### config.mk
export PLATFORM = asap7
export DESIGN_NAME = ap_job_sequencer
export DESIGN_NICKNAME = d
export VERILOG_FILES = /design/src/rtl/ap_job_sequencer.sv
export SDC_FILE = /design/constraint.sdc
export NUM_CORES = 1
export LEC_CHECK = 0
export BUFFER_PORTS_ARGS = -buffer_cell BUFx4_ASAP7_75t_R
export CAP_MARGIN = 40
export CORE_ASPECT_RATIO = 1.4
export CORE_MARGIN = 1.2
export CORE_UTILIZATION = 52
export CORNER = TC
export DETAILED_ROUTE_END_ITERATION = 6
export PLACE_DENSITY = 0.83
export RECOVER_POWER = 50
export SYNTH_ARGS = -nofsm -noshare
export SYNTH_HDL_FRONTEND = slang
export SYNTH_SLANG_ARGS = --single-unit
export TNS_END_PERCENT = 100
### constraint.sdc
# times in ps, capacitances in fF
create_clock -name clk -period 350 [get_ports clk]
set_input_delay 17.5 -clock clk [delete_from_list [all_inputs] [get_ports clk]]
set_output_delay 17.5 -clock clk [all_outputs]
set_load 2 [all_outputs]
### src/rtl/ap_job_sequencer.sv
// rtl/ap_job_sequencer.sv - AP job sequencer: loads banks 0/1, runs the AP op, streams bank 2 back.
// Optional IRQ watchdog enabled by defining AP_SEQ_TIMEOUT_EN.
module ap_job_sequencer #(
  parameter int WORD_SIZE      = 8,
  parameter int CELL_QUANT     = 512,
  parameter int ADDR_W         = 10,
  parameter int TIMEOUT_CYCLES = 65535
) (
  input  logic                 clk,
  input  logic                 rst,
  input  logic                 job_valid,
  output logic                 job_ready,
  input  logic [2:0]           job_cmd,
  input  logic                 job_dir,
  input  logic                 job_icol,
  input  logic [ADDR_W-1:0]    job_len_m1,
  input  logic                 in_valid,
  output logic                 in_ready,
  input  logic [WORD_SIZE-1:0] in_data,
  output logic                 out_valid,
  input  logic                 out_ready,
  output logic [WORD_SIZE-1:0] out_data,
  output logic [ADDR_W-1:0]    ap_addr,
  output logic [WORD_SIZE-1:0] ap_data,
  output logic [2:0]           ap_cmd,
  output logic [1:0]           ap_sel_col,
  output logic                 ap_sel_internal_col,
  output logic                 ap_mode,
  output logic                 ap_op_direction,
  output logic                 ap_write_en,
  output logic                 ap_read_en,
  input  logic [WORD_SIZE-1:0] ap_data_out,
  input  logic                 ap_state_irq,
  output logic                 busy,
  output logic                 done,
  output logic                 err
);

  typedef enum logic [3:0] {
    S_IDLE, S_LOAD0, S_LOAD1, S_START, S_WAIT_IRQ,
    S_RD_ISSUE, S_RD_CAP, S_RD_HOLD, S_DONE
  } state_t;

`ifdef AP_SEQ_TIMEOUT_EN
  localparam bit WD_EN = 1'b1;
`else
  localparam bit WD_EN = 1'b0;
`endif
  localparam logic [15:0]       WD_LAST = 16'(TIMEOUT_CYCLES - 1);
  localparam logic [ADDR_W-1:0] LEN_MAX = ADDR_W'(CELL_QUANT - 1);

  state_t                 state, state_nxt;
  logic [ADDR_W-1:0]      cnt, cnt_nxt;
  logic [ADDR_W-1:0]      len_q;
  logic [2:0]             cmd_q;
  logic                   dir_q;
  logic                   icol_q;
  logic [WORD_SIZE-1:0]   out_data_q;
  logic                   err_q;
  logic [15:0]            wd_cnt;
  logic                   last;
  logic                   wd_hit;
  logic                   accept;

  assign last     = (cnt == len_q);
  assign accept   = (state == S_IDLE) && job_valid;
  assign wd_hit   = WD_EN && (state == S_WAIT_IRQ) && !ap_state_irq && (wd_cnt == WD_LAST);
  assign out_data = out_data_q;
  assign err      = err_q;

  always_comb begin
    state_nxt           = state;
    cnt_nxt             = cnt;
    job_ready           = 1'b0;
    in_ready            = 1'b0;
    out_valid           = 1'b0;
    ap_addr             = '0;
    ap_data             = '0;
    ap_cmd              = 3'd0;
    ap_sel_col          = 2'd0;
    ap_sel_internal_col = 1'b0;
    ap_mode             = 1'b0;
    ap_op_direction     = 1'b0;
    ap_write_en         = 1'b0;
    ap_read_en          = 1'b0;
    done                = 1'b0;
    busy                = (state != S_IDLE);

    case (state)
      S_IDLE: begin
        job_ready = !rst;
        if (job_valid) begin
          cnt_nxt   = '0;
          state_nxt = S_LOAD0;
        end
      end
      S_LOAD0, S_LOAD1: begin
        in_ready = 1'b1;
        if (in_valid) begin
          ap_write_en = 1'b1;
          ap_addr     = cnt;
          ap_data     = in_data;
          ap_sel_col  = (state == S_LOAD0) ? 2'd0 : 2'd1;
          if (last) begin
            cnt_nxt   = '0;
            state_nxt = (state == S_LOAD0) ? S_LOAD1 : S_START;
          end else begin
            cnt_nxt = cnt + 1'b1;
          end
        end
      end
      S_START, S_WAIT_IRQ: begin
        ap_mode             = 1'b1;
        ap_cmd              = cmd_q;
        ap_op_direction     = dir_q;
        ap_sel_internal_col = icol_q;
        if (ap_state_irq) begin
          state_nxt = S_RD_ISSUE;
        end else if (wd_hit) begin
          state_nxt = S_DONE;
        end else begin
          state_nxt = S_WAIT_IRQ;
        end
      end
      S_RD_ISSUE: begin
        ap_read_en = 1'b1;
        ap_sel_col = 2'd2;
        ap_addr    = cnt;
        state_nxt  = S_RD_CAP;
      end
      S_RD_CAP: begin
        state_nxt = S_RD_HOLD;
      end
      S_RD_HOLD: begin
        out_valid = 1'b1;
        if (out_ready) begin
          if (last) begin
            cnt_nxt   = '0;
            state_nxt = S_DONE;
          end else begin
            cnt_nxt   = cnt + 1'b1;
            state_nxt = S_RD_ISSUE;
          end
        end
      end
      S_DONE: begin
        done      = 1'b1;
        state_nxt = S_IDLE;
      end
      default: state_nxt = S_IDLE;
    endcase
  end

  always_ff @(posedge clk) begin
    if (rst) begin
      state      <= S_IDLE;
      cnt        <= '0;
      len_q      <= '0;
      cmd_q      <= 3'd0;
      dir_q      <= 1'b0;
      icol_q     <= 1'b0;
      out_data_q <= '0;
      err_q      <= 1'b0;
      wd_cnt     <= 16'd0;
    end else begin
      state <= state_nxt;
      cnt   <= cnt_nxt;
      if (accept) begin
        // Out-of-range lengths are clamped so the counter can never run past the array.
        len_q  <= (job_len_m1 > LEN_MAX) ? LEN_MAX : job_len_m1;
        cmd_q  <= job_cmd;
        dir_q  <= job_dir;
        icol_q <= job_icol;
        err_q  <= 1'b0;
      end else if (wd_hit) begin
        err_q <= 1'b1;
      end
      if (state == S_RD_CAP) begin
        out_data_q <= ap_data_out;
      end
      if (WD_EN && state == S_WAIT_IRQ) begin
        wd_cnt <= wd_cnt + 16'd1;
      end else begin
        wd_cnt <= 16'd0;
      end
    end
  end

endmodule

### asap7_excerpts/config.mk
# From asap7/config.mk (excerpt)
# A value set with ?= is a default, which the design's own settings replace.
export DONT_USE_CELLS          = *x1p*_ASAP7* *xp*_ASAP7*
export DONT_USE_CELLS          += SDF* ICG*
export MIN_ROUTING_LAYER       ?= M2
export MIN_CLK_ROUTING_LAYER   ?= M4
export MAX_ROUTING_LAYER       ?= M7
### asap7_excerpts/tech.lef
# From asap7/lef/asap7_tech_1x_201209.lef (excerpt)
LAYER M2
  TYPE ROUTING ;
  DIRECTION HORIZONTAL ;
  WIDTH 0.018 ;
  PITCH 0.045 0.036 ;
END M2
LAYER M3
  TYPE ROUTING ;
  DIRECTION VERTICAL ;
  PITCH 0.036 ;
  WIDTH 0.018 ;
END M3
LAYER M4
  TYPE ROUTING ;
  DIRECTION HORIZONTAL ;
  PITCH 0.048 ;
  WIDTH 0.024 ;
END M4
LAYER M5
  TYPE ROUTING ;
  DIRECTION VERTICAL ;
  PITCH 0.048 ;
  WIDTH 0.024 ;
END M5
LAYER M6
  TYPE ROUTING ;
  DIRECTION HORIZONTAL ;
  PITCH 0.064 ;
  WIDTH 0.032 ;
END M6
LAYER M7
  TYPE ROUTING ;
  DIRECTION VERTICAL ;
  PITCH 0.064 ;
  WIDTH 0.032 ;
  TYPE ROUTING ;
  DIRECTION VERTICAL ;
END M7
# From asap7/lef/asap7sc7p5t_28_R_1x_220121a.lef (excerpt)
SITE asap7sc7p5t
  CLASS CORE ;
  SIZE 0.054 BY 0.270 ;
END asap7sc7p5t
### asap7_excerpts/setRC.tcl
# From asap7/setRC.tcl (excerpt)
# kohm/um and fF/um, for estimates until the routed wires are extracted.
set_layer_rc -layer M2 -resistance 4.62311E-02 -capacitance 1.84542E-01
set_layer_rc -layer M3 -resistance 3.63251E-02 -capacitance 1.53955E-01
set_layer_rc -layer M4 -resistance 2.03083E-02 -capacitance 1.89434E-01
set_layer_rc -layer M5 -resistance 1.93005E-02 -capacitance 1.71593E-01
set_layer_rc -layer M6 -resistance 1.18619E-02 -capacitance 1.76146E-01
set_layer_rc -layer M7 -resistance 1.25311E-02 -capacitance 1.47030E-01
set_wire_rc -signal -resistance 3.23151E-02 -capacitance 1.73323E-01
set_wire_rc -clock -resistance 5.13971E-02 -capacitance 1.44549E-01
### asap7_excerpts/cells.lib
/* An excerpt, not the whole library; the values are those that the flow read. Cells: for some kinds
   of gate, the type with the most total area after synthesis of the first run. It also covers part
   of the worst setup path after synthesis of the first run. Delay tables are given for some arcs of
   that path. The other tables are samples, cut to their first index points. All files have the
   units and conditions of the first. Other cells, attributes and tables are omitted. */
/* asap7/lib/NLDM/asap7sc7p5t_OA_RVT_TT_nldm_211120.lib.gz */
library (asap7sc7p5t_OA_RVT_TT_nldm_211120) {
  delay_model : table_lookup;
  capacitive_load_unit (1,ff);
  leakage_power_unit : "1pW";
  time_unit : "1ps";
  voltage_unit : "1V";
  nom_temperature : 25;
  nom_voltage : 0.7;
  operating_conditions (PVT_0P7V_25C) {
    process : 1;
    temperature : 25;
    voltage : 0.7;
  }
  lu_table_template (delay_template_7x7_x1) {
    variable_1 : input_net_transition;
    variable_2 : total_output_net_capacitance;
  }
  cell (OA211x2_ASAP7_75t_R) {
    area : 0.11664;
    leakage_power () {
      value : 158.446;
    }
    pin (Y) {
      direction : output;
      function : "(A1 * B * C) + (A2 * B * C)";
      max_capacitance : 92.16;
    }
    pin (A1) {
      direction : input;
      capacitance : 0.488092;
      rise_capacitance : 0.483123;
      fall_capacitance : 0.488092;
    }
    pin (A2) {
      direction : input;
      capacitance : 0.516908;
      rise_capacitance : 0.516651;
      fall_capacitance : 0.516908;
    }
    pin (B) {
      direction : input;
      capacitance : 0.393812;
      rise_capacitance : 0.393812;
      fall_capacitance : 0.387549;
    }
    pin (C) {
      direction : input;
      capacitance : 0.404454;
      rise_capacitance : 0.404454;
      fall_capacitance : 0.395856;
    }
  }
  cell (OAI21x1_ASAP7_75t_R) {
    area : 0.11664;
    pin (Y) {
      direction : output;
      function : "(!A1 * !A2) + (!B)";
      max_capacitance : 46.08;
      timing () {
        related_pin : "A2";
        timing_sense : negative_unate;
        timing_type : combinational;
        cell_rise (delay_template_7x7_x1) {
          index_1 ("5, 10, 20, 40, 80, 160, 320");
          index_2 ("0.72, 1.44, 2.88, 5.76, 11.52, 23.04, 46.08");
          values ( \
            "10.3322, 13.1683, 18.7966, 29.9517, 52.2451, 96.7766, 185.788", \
            "11.6909, 14.5349, 20.1832, 31.3675, 53.6559, 98.1501, 187.188", \
            "14.1583, 17.2087, 22.8561, 34.0502, 56.3046, 100.952, 189.98", \
            "17.7709, 21.4119, 27.9083, 39.3948, 61.8334, 106.403, 195.057", \
            "22.9054, 27.3503, 35.5232, 49.1045, 72.5953, 117.166, 206.036", \
            "29.9966, 36.0839, 46.4939, 63.1631, 91.4179, 138.746, 228.205", \
            "40.5997, 48.6266, 61.9226, 83.4973, 119.041, 175.968, 270.975" \
          );
        }
      }
    }
    pin (A1) {
      direction : input;
      capacitance : 1.1124;
      rise_capacitance : 1.1124;
      fall_capacitance : 1.09705;
    }
    pin (A2) {
      direction : input;
      capacitance : 0.952497;
      rise_capacitance : 0.952497;
      fall_capacitance : 0.952422;
    }
    pin (B) {
      direction : input;
      capacitance : 1.25069;
      rise_capacitance : 1.24855;
      fall_capacitance : 1.25069;
    }
  }
}
/* asap7/lib/NLDM/asap7sc7p5t_SEQ_RVT_TT_nldm_220123.lib */
library (asap7sc7p5t_SEQ_RVT_TT_nldm_220123) {
  lu_table_template (delay_template_7x7) {
    variable_1 : input_net_transition;
    variable_2 : total_output_net_capacitance;
  }
  power_lut_template (passive_power_template_7x1) {
    variable_1 : input_transition_time;
  }
  cell (DFFHQNx1_ASAP7_75t_R) {
    area : 0.2916;
    leakage_power () {
      value : 229.737;
    }
    pin (QN) {
      direction : output;
      function : "IQN";
      max_capacitance : 46.08;
      timing () {
        related_pin : "CLK";
        timing_sense : non_unate;
        timing_type : rising_edge;
        cell_rise (delay_template_7x7) {
          index_1 ("5, 10, 20, 40, 80, 160, 320");
          index_2 ("0.72, 1.44, 2.88, 5.76, 11.52, 23.04, 46.08");
          values ( \
            "46.8856, 51.7585, 59.6949, 73.0025, 96.6372, 142.289, 233.065", \
            "48.6113, 53.4897, 61.4278, 74.7336, 98.3684, 144.016, 234.801", \
            "51.8696, 56.7494, 64.6866, 77.9935, 101.628, 147.28, 238.056", \
            "57.2704, 62.1524, 70.0953, 83.3979, 107.046, 152.682, 243.462", \
            "64.7174, 69.5804, 77.5282, 90.8352, 114.478, 160.117, 250.894", \
            "74.8327, 79.7006, 87.6505, 100.964, 124.6, 170.263, 261.046", \
            "88.0252, 92.9301, 100.866, 114.184, 137.832, 183.475, 274.383" \
          );
        }
      }
    }
    pin (CLK) {
      direction : input;
      capacitance : 0.474736;
      rise_capacitance : 0.474467;
      fall_capacitance : 0.474736;
      internal_power () {
        when : "(!D * !QN)";
        fall_power (passive_power_template_7x1) {
          index_1 ("5, 10");
          values ( \
            "0.573837, 0.570405" \
          );
        }
      }
    }
    pin (D) {
      direction : input;
      capacitance : 0.558822;
      rise_capacitance : 0.558822;
      fall_capacitance : 0.555706;
    }
    ff (IQN,IQNN) {
      clocked_on : "CLK";
      next_state : "!D";
    }
  }
}
/* asap7/lib/NLDM/asap7sc7p5t_SIMPLE_RVT_TT_nldm_211120.lib.gz */
library (asap7sc7p5t_SIMPLE_RVT_TT_nldm_211120) {
  cell (AND3x1_ASAP7_75t_R) {
    area : 0.08748;
    leakage_power () {
      value : 100.76;
    }
    pin (Y) {
      direction : output;
      function : "(A * B * C)";
      max_capacitance : 46.08;
    }
    pin (A) {
      direction : input;
      capacitance : 0.589755;
      rise_capacitance : 0.589102;
      fall_capacitance : 0.589755;
    }
    pin (B) {
      direction : input;
      capacitance : 0.553015;
      rise_capacitance : 0.553015;
      fall_capacitance : 0.541101;
    }
    pin (C) {
      direction : input;
      capacitance : 0.55229;
      rise_capacitance : 0.55229;
      fall_capacitance : 0.539277;
    }
  }
  cell (NAND2x1_ASAP7_75t_R) {
    area : 0.08748;
    leakage_power () {
      value : 91.2355;
    }
    pin (Y) {
      direction : output;
      function : "(!A) + (!B)";
      max_capacitance : 46.08;
    }
    pin (A) {
      direction : input;
      capacitance : 0.990183;
      rise_capacitance : 0.990183;
      fall_capacitance : 0.953971;
    }
    pin (B) {
      direction : input;
      capacitance : 0.990331;
      rise_capacitance : 0.988843;
      fall_capacitance : 0.990331;
    }
  }
}
======== The excerpt's cells in the synthesized netlist of the first run ========
cells by type
  library cell      count  total area (um^2)
  DFFHQNx1          36     10.498
  OA211x2           25     2.916
  NAND2x1           21     1.837
  AND3x1            20     1.750
  OAI21x1           6      0.700
  other types (27)  147    13.749
  all cells         255    31.449

======== Worst setup path after synthesis of the first run, arc by arc ========
OpenSTA, ideal clock, no wires.
start of the path
  path type ............................... flip-flop to flip-flop
  clock arrival at the launching flip-flop .. 0.0 ps
arc by arc
  library cell  arc        edges         input slew (ps)  fanout  load (fF)  arc delay (ps)  output arrival (ps)
  DFFHQNx1      CLK to QN  rise to rise  0.0              2       2.88       58.0            58.0
  BUFx12f       A to Y     rise to rise  37.2             10      9.76       26.2            84.2
  NOR2x2        B to Y     rise to fall  13.4             4       2.66       12.4            96.5
  OA211x2       A2 to Y    fall to fall  14.9             2       1.02       33.2            129.7
  OR5x1         D to Y     fall to fall  14.3             1       1.20       49.7            179.4
  BUFx6f        A to Y     fall to fall  20.1             9       5.49       23.3            202.7
  OR5x1         D to Y     fall to fall  11.1             4       3.56       60.7            263.3
  OAI21x1       A2 to Y    fall to rise  36.1             1       0.58       16.4            279.8
  AND3x2        C to Y     rise to rise  21.8             1       0.56       28.9            308.7
end of the path
  data arrival time ....................... 308.7 ps
  required time ........................... 329.7 ps
  setup slack ............................. 21.0 ps

==> results of run 1 <==
## what timing repair did
action | 4_1_cts | 5_1_grt
hold buffers | 14 | 1
setup buffers | 2 | 0
gates cloned | 0 | 1
endpoints found under the hold margin | 13 | 1
setup endpoints to repair | 18 | 10
gates resized for setup | 3 | 2
## layer usage
metal,track usage,vias up,share of wire
M2,0.1554,1349,0.33
M7,0,-,0
M1,-,1060,-
M6,0,0,0
M5,0.04325,0,0.067
M4,0.02686,45,0.093
M3,0.1723,156,0.51
## cells by family after synthesis
family                    count (synthesis)  synth area share
DFF                                      36            0.3338
other                                     1          0.001391
AOI/OAI and AO/OA                        49            0.1873
buffers and inverters                    52            0.1066
xor gates and xnor gates                 11           0.05656
and+or+nand+nor                         106            0.3143
## cells in the final DEF (no fill, tap or decap), types with 6 or more instances in the layout
cell and count:
INVx1 31, BUFx3 9, AND3x1 20, AND2x2 7
OA211x2 25, BUFx4 77, XNOR2x2 7, NAND2x1 21
OR3x1 17, NOR2x1 18, OR4x1 7, OAI21x1 6
BUFx2 25, DFFHQNx1 34, AND4x1 6
## worst paths after layout
| check | start | endpoint | slack [ps] |
|---|---|---|---|
| max reg2reg | state[2] | cnt[8] | 10 |
| min reg2reg | cnt[5] | cnt[5] | 80 |
| min | rst | state[0] | 15 |
| max | state[2] | cnt[8] | 10 |
## per-stage QoR
| step | instances | total power [mW] | area [µm²] |
|---|---|---|---|
| after CTS | 413 | 0.6140 | 42.40 |
| after global placement | 389 | 0.5337 | 40.40 |
| after global routing | 415 | 0.6394 | 42.56 |
| after floorplan | 255 | 0.4729 | 31.45 |
| final | 415 | 0.6170 | 42.56 |
| after detailed placement | 389 | 0.5377 | 40.40 |
## worst min-delay path, stage by stage
cell,delay (ps)
BUFx2,13
BUFx4,24
BUFx2,18
AOI221x1,11
## registers in the layout, indices dropped and copies added (netlist names)
signal    flops
cmd_q         3
cnt          10
state         4
len_q         9
dir_q         1
icol_q        1
out_data      8
## where the power goes
group / internal [mW] / switching (mW) / leakage [nW]
sequential: 0.165 / 0.0188 / 8.11
combinational: 0.181 / 0.180 / 33.2
clock: 0.0304 / 0.0409 / 0.793
total: 0.377 / 0.240 / 42.1
## cell type report
type,count,area (µm²),area share
tap,66,1.925,0.04522
tie,1,0.04374,0.001028
clock buffer,7,0.6415,0.01507
multi-input combinational,167,17.82,0.4186
timing repair buffer,106,10.18,0.2391
inverter,31,1.356,0.03186
sequential,36,10.53,0.2473
clock inverter,1,0.07290,0.001713
==> results.cfg, run 1 <==
[drt]
post_drt_wl_per_cell_um = 1.653
dr.pass1.iters = 4
wl_m2_um = 225
dr_wl_m4_um = 64
drc = 0
viasPerCell = 6.289
ant_nets = 0
drt_iter0_drc = 79
num_vias = 2610
route.m3.wl_um = 350
routed_wl_um = 686

[global_route]
grt_max_degree = 28
grt_util_all_layers = 0.08182
grt_pass1_wl_um = 1109
grt-ovfl-total = 0
grt_pass1_vias = 2555

[sta]
hold_viol_final = 0
slew_headroom = 0.5447
fin_crit_ps = 339.6
skew_ps = 6.435
timing.fmax_mhz = 2945
fin_hold_ws_ps = 15.13
maxSlewViolCount = 0
worst_slew_pin_slew_ps = 145.7
setup_viol = 0
layout_setup_ws_ps = 10.41
finalSetupTns_ps = 0
period_share = 0.9703
rsz0062_at_grt = no

[synth]
seq_area_frac_synth = 0.3338
syn_nets = 292
netlist_top_cells_area = DFFHQNx1 (33%), OA211x2 (9.3%), NAND2x1 (5.8%)
yosysMostFrequentCell = DFFHQNx1
synthArstFlopShare = 0
netlist_top_cells_count = DFFHQNx1 (36), INVx1 (31), OA211x2 (25), NAND2x1 (21), AND3x1 (20)
synth_largest_area_cell = DFFHQNx1
yosys_warnings = 1
synth_area_um2 = 31.45
synth_cell_type_count = 32
synth-main-ff-cell = DFFHQNx1
synth_seq_cells = 36
avgSynthCellArea_um2 = 0.1233
yosys.area.top_type_share = 0.3338
syn_inst = 255

[placement]
dp_hpwl_um = 553.9
pre_cts_slack_ps = 3.229
portBuffers = 77
place.gp.congestion = 0.5281

[run_status]
outcome = completed

[worst_setup_path]
reg2reg_depth = 6
critPathSlowestCell = OR5x1
worstSetupEndpointType = register
cp_cell_sequence = BUFx2, OA211x2, OR5x1, OR5x1, OAI21x1, AND3x2
critPathBufInv = 1
critPathMostFrequentCell = OR5x1
path_class = register to register
cp_slowest_stage_delay_ps = 69
crit_arrival_ps = 382
worstPathRequired_ps = 392
worstSetupPathDepth = 6
startpoint_type = register
critPathMaxFanout = 13
path_delay_family = simple AND/OR/NAND/NOR gates

[pwr]
max-vdd-ir-drop_mv = 3.849
p_leak_nw = 42.10
power_density_nw_per_um2 = 14500

[job]
max_cap_violations = 0

[die]
start_util = 0.5447
die-area_um2 = 104.1
die_h_um = 11.60
core_um2 = 57.74
die_x_um = 8.972
ios = 79
core.rowCount = 33

[clock_tree]
cts_buffers = 5
clk_pin_slew_ps = 32
worstSkewPairLatency_ps = 53
cts_tree = done
clockBufferDepth = 2
cts.sinks = 36
cts-htree-levels = 2
cts_root_buf = BUFx2

[layout]
drive_above_1_share = 0.4871
area_growth_pct = 35.33
fillCellCount = 317
final_util = 0.7371
final_nets = 385
diodes = 0

[min_path]
min_path_cells = 4
min_path_type = input port to register
(Power assumes the default switching activity.)
==> run 2: changes to the inputs <==
--- a/config.mk
+++ b/config.mk
@@ -5,14 +5,15 @@
 export SDC_FILE = /design/constraint.sdc
 export NUM_CORES = 1
 export LEC_CHECK = 0
+export ABC_AREA = 1
 export BUFFER_PORTS_ARGS = -buffer_cell BUFx4_ASAP7_75t_R
 export CAP_MARGIN = 40
 export CORE_ASPECT_RATIO = 1.4
 export CORE_MARGIN = 1.2
-export CORE_UTILIZATION = 52
+export CORE_UTILIZATION = 58
 export CORNER = TC
 export DETAILED_ROUTE_END_ITERATION = 6
-export PLACE_DENSITY = 0.83
+export PLACE_DENSITY = 0.88
 export RECOVER_POWER = 50
 export SYNTH_ARGS = -nofsm -noshare
 export SYNTH_HDL_FRONTEND = slang
==> constraint.sdc (replaced) <==
# times in ps, capacitances in fF
create_clock -name clk -period 422 [get_ports clk]
set_input_delay 21.1 -clock clk [delete_from_list [all_inputs] [get_ports clk]]
set_output_delay 21.1 -clock clk [all_outputs]
set_load 2 [all_outputs]
==> results.cfg, run 2 <==
[run_status]
outcome = completed

[placement]
place.gp.congestion = 0.5382
pre_cts_slack_ps = 66.37
portBuffers = 77
postPlaceCellArea_um2 = 45.08
dp_hpwl_um = 610.6

[layout]
regMostFlops = cnt
final_cell_mix = BUFx4 (77), INVx1 (57), DFFHQNx1 (36)
final_common_cell = BUFx4
diodes = 0
area_growth_pct = 27.03
fin_area_um2 = 46.39
final_nets = 428
fillCellCount = 321
drive_above_1_share = 0.4719
largest_reg_flops = 10
final_util = 0.7609

[sta]
fin_crit_ps = 381.6
layout_setup_ws_ps = 40.40
finalSetupTns_ps = 0
worst_slew_pin_slew_ps = 104.8
period_share = 0.9043
skew_ps = 5.789
slew_headroom = 0.6726
hold_viol_final = 0
timing.fmax_mhz = 2621
rsz0062_at_grt = no
setup_viol = 0
fin_hold_ws_ps = 5.750
maxSlewViolCount = 0

[die]
core.rowCount = 34
die-area_um2 = 107.3
ios = 79
die_h_um = 11.79
core_um2 = 60.97
die_x_um = 9.106
start_util = 0.5990

[job]
max_cap_violations = 0

[synth]
synth_cell_type_count = 31
avgSynthCellArea_um2 = 0.1167
yosys.area.top_type_share = 0.2874
syn_inst = 313
netlist_top_cells_count = INVx1 (56), DFFHQNx1 (36), OA21x2 (27), NOR2x1 (26), NAND2x1 (23)
netlist_top_cells_area = DFFHQNx1 (29%), OA21x2 (7.5%), INVx1 (6.7%)
synth_largest_area_cell = DFFHQNx1
synthArstFlopShare = 0
seq_area_frac_synth = 0.2874
syn_nets = 350
yosysMostFrequentCell = INVx1
yosys_warnings = 1
synth-main-ff-cell = DFFHQNx1
synth_area_um2 = 36.52
synth_seq_cells = 36

[pwr]
p_comb_frac = 0.564
p_leak_nw = 45.71
switching_share = 0.4275
p_int_uw = 279.0
p_clk_frac = 0.124
max-vdd-ir-drop_mv = 3.128
power_switching_uw = 208.4
power_density_nw_per_um2 = 10510
power_frac_seq = 0.312

[worst_setup_path]
rrSetupSlack_ps = 40
critPathMaxFanout = 12
worstPathRequired_ps = 463
path_class = register to register
crit_arrival_ps = 423
worstSetupEndpointType = register
startpoint_type = register

[drt]
ant_nets = 0
drc = 0
num_vias = 2692
viasPerCell = 5.852
dr.pass1.iters = 3
routed_wl_um = 741
drt_iter0_drc = 53
post_drt_wl_per_cell_um = 1.611

[global_route]
grt-ovfl-total = 0
grt_util_all_layers = 0.08821
grt_max_degree = 27
grt_pass1_wl_um = 1208
grt_pass1_vias = 2723

[clock_tree]
worstSkewPairLatency_ps = 55
cts-htree-levels = 2
cts_buffers = 5
cts-resized-gates = 0
clockBufferDepth = 2
clk_pin_slew_ps = 37
cts_root_buf = BUFx2
cts_tree = done
cts.sinks = 36

[min_path]
min_path_type = input port to register
-- run 2: cell count changes in the layout (fill, tap and decap cells not counted), moves of 7 or more --
| cell | before | now |
|---|---|---|
| OR4x1 | 7 | 0 |
| OA21x2 | 4 | 27 |
| NOR2x2 | 3 | 13 |
| NAND3x1 | 0 | 9 |
| AND3x1 | 20 | 12 |
| OA211x2 | 25 | 9 |
| OR3x1 | 17 | 9 |
| BUFx3 | 9 | 2 |
| AND2x2 | 7 | 22 |
| BUFx2 | 25 | 16 |
| OAI21x1 | 6 | 14 |
| INVx1 | 31 | 57 |
| NOR2x1 | 18 | 27 |
-- run 2: path summary, 6_finish.rpt --
check,from,endpoint,cells after the start
max reg2reg,state[1],cnt[8],9
min reg2reg,dir_q,dir_q,2
max,state[1],cnt[8],9
min,job_icol,icol_q,3
-- run 2: power groups by stage --
stage	clock, mW	combinational (mW)	sequential [mW]
after floorplan	0	0.233	0.154
after global placement	0	0.273	0.157
after detailed placement	0	0.275	0.157
after CTS	0.0611	0.278	0.152
after global routing	0.0638	0.288	0.154
final	0.0606	0.275	0.152
-- run 2: repair_timing --
item,CTS,global route
hold buffers,10,0
setup buffers,0,0
endpoints found under the hold margin,9,0
-- run 2: logic make-up (layout without fill, tap and decap cells) --
logic type,Yosys count,count (layout),synth area share
simple gates,122,122,0.3429
buf+inv,78,157,0.1162
compound gates,63,63,0.1948
flops,36,36,0.2874
xor+xnor,13,13,0.05749
other cells,1,1,0.001198
-- run 2: final cells by class --
| class | instances | area [µm²] | area share |
|---|---|---|---|
| inverter | 59 | 2.624 | 0.05657 |
| timing repair buffer | 90 | 8.908 | 0.1920 |
| sequential | 36 | 10.50 | 0.2263 |
| multi-input combinational | 198 | 21.62 | 0.4661 |
| clock buffer | 7 | 0.6415 | 0.01383 |
| tap | 68 | 1.983 | 0.04274 |
| clock inverter | 1 | 0.07290 | 0.001571 |
| tie | 1 | 0.04374 | 0.0009428 |
-- run 2: stage by stage --
stage               total power [mW]  cells
floorplan                     0.3865    313
CTS                           0.4912    460
detailed placement            0.4327    442
finish                        0.4874    460
global route                  0.5051    460
global placement              0.4295    442
-- run 2: metal layers --
metal | wire (µm) | share of wire | vias to the layer above | track usage
M4 | 59 | 0.080 | 58 | 0.02760
M7 | 0 | 0 | - | 0
M5 | 53 | 0.072 | 0 | 0.04003
M3 | 396 | 0.53 | 144 | 0.1991
M6 | 0 | 0 | 0 | 0
M1 | - | - | 1130 | -
M2 | 231 | 0.31 | 1360 | 0.1587
-- run 2: critical path, stage by stage, from the launching register on --
cell      delay [ps]
DFFHQNx1          82
XNOR2x1           37
NOR2x1            51
INVx3             24
NOR2x2            20
NOR2x2            20
NAND2x2           34
OAI21x1           45
BUFx6f            40
NOR2x2            12
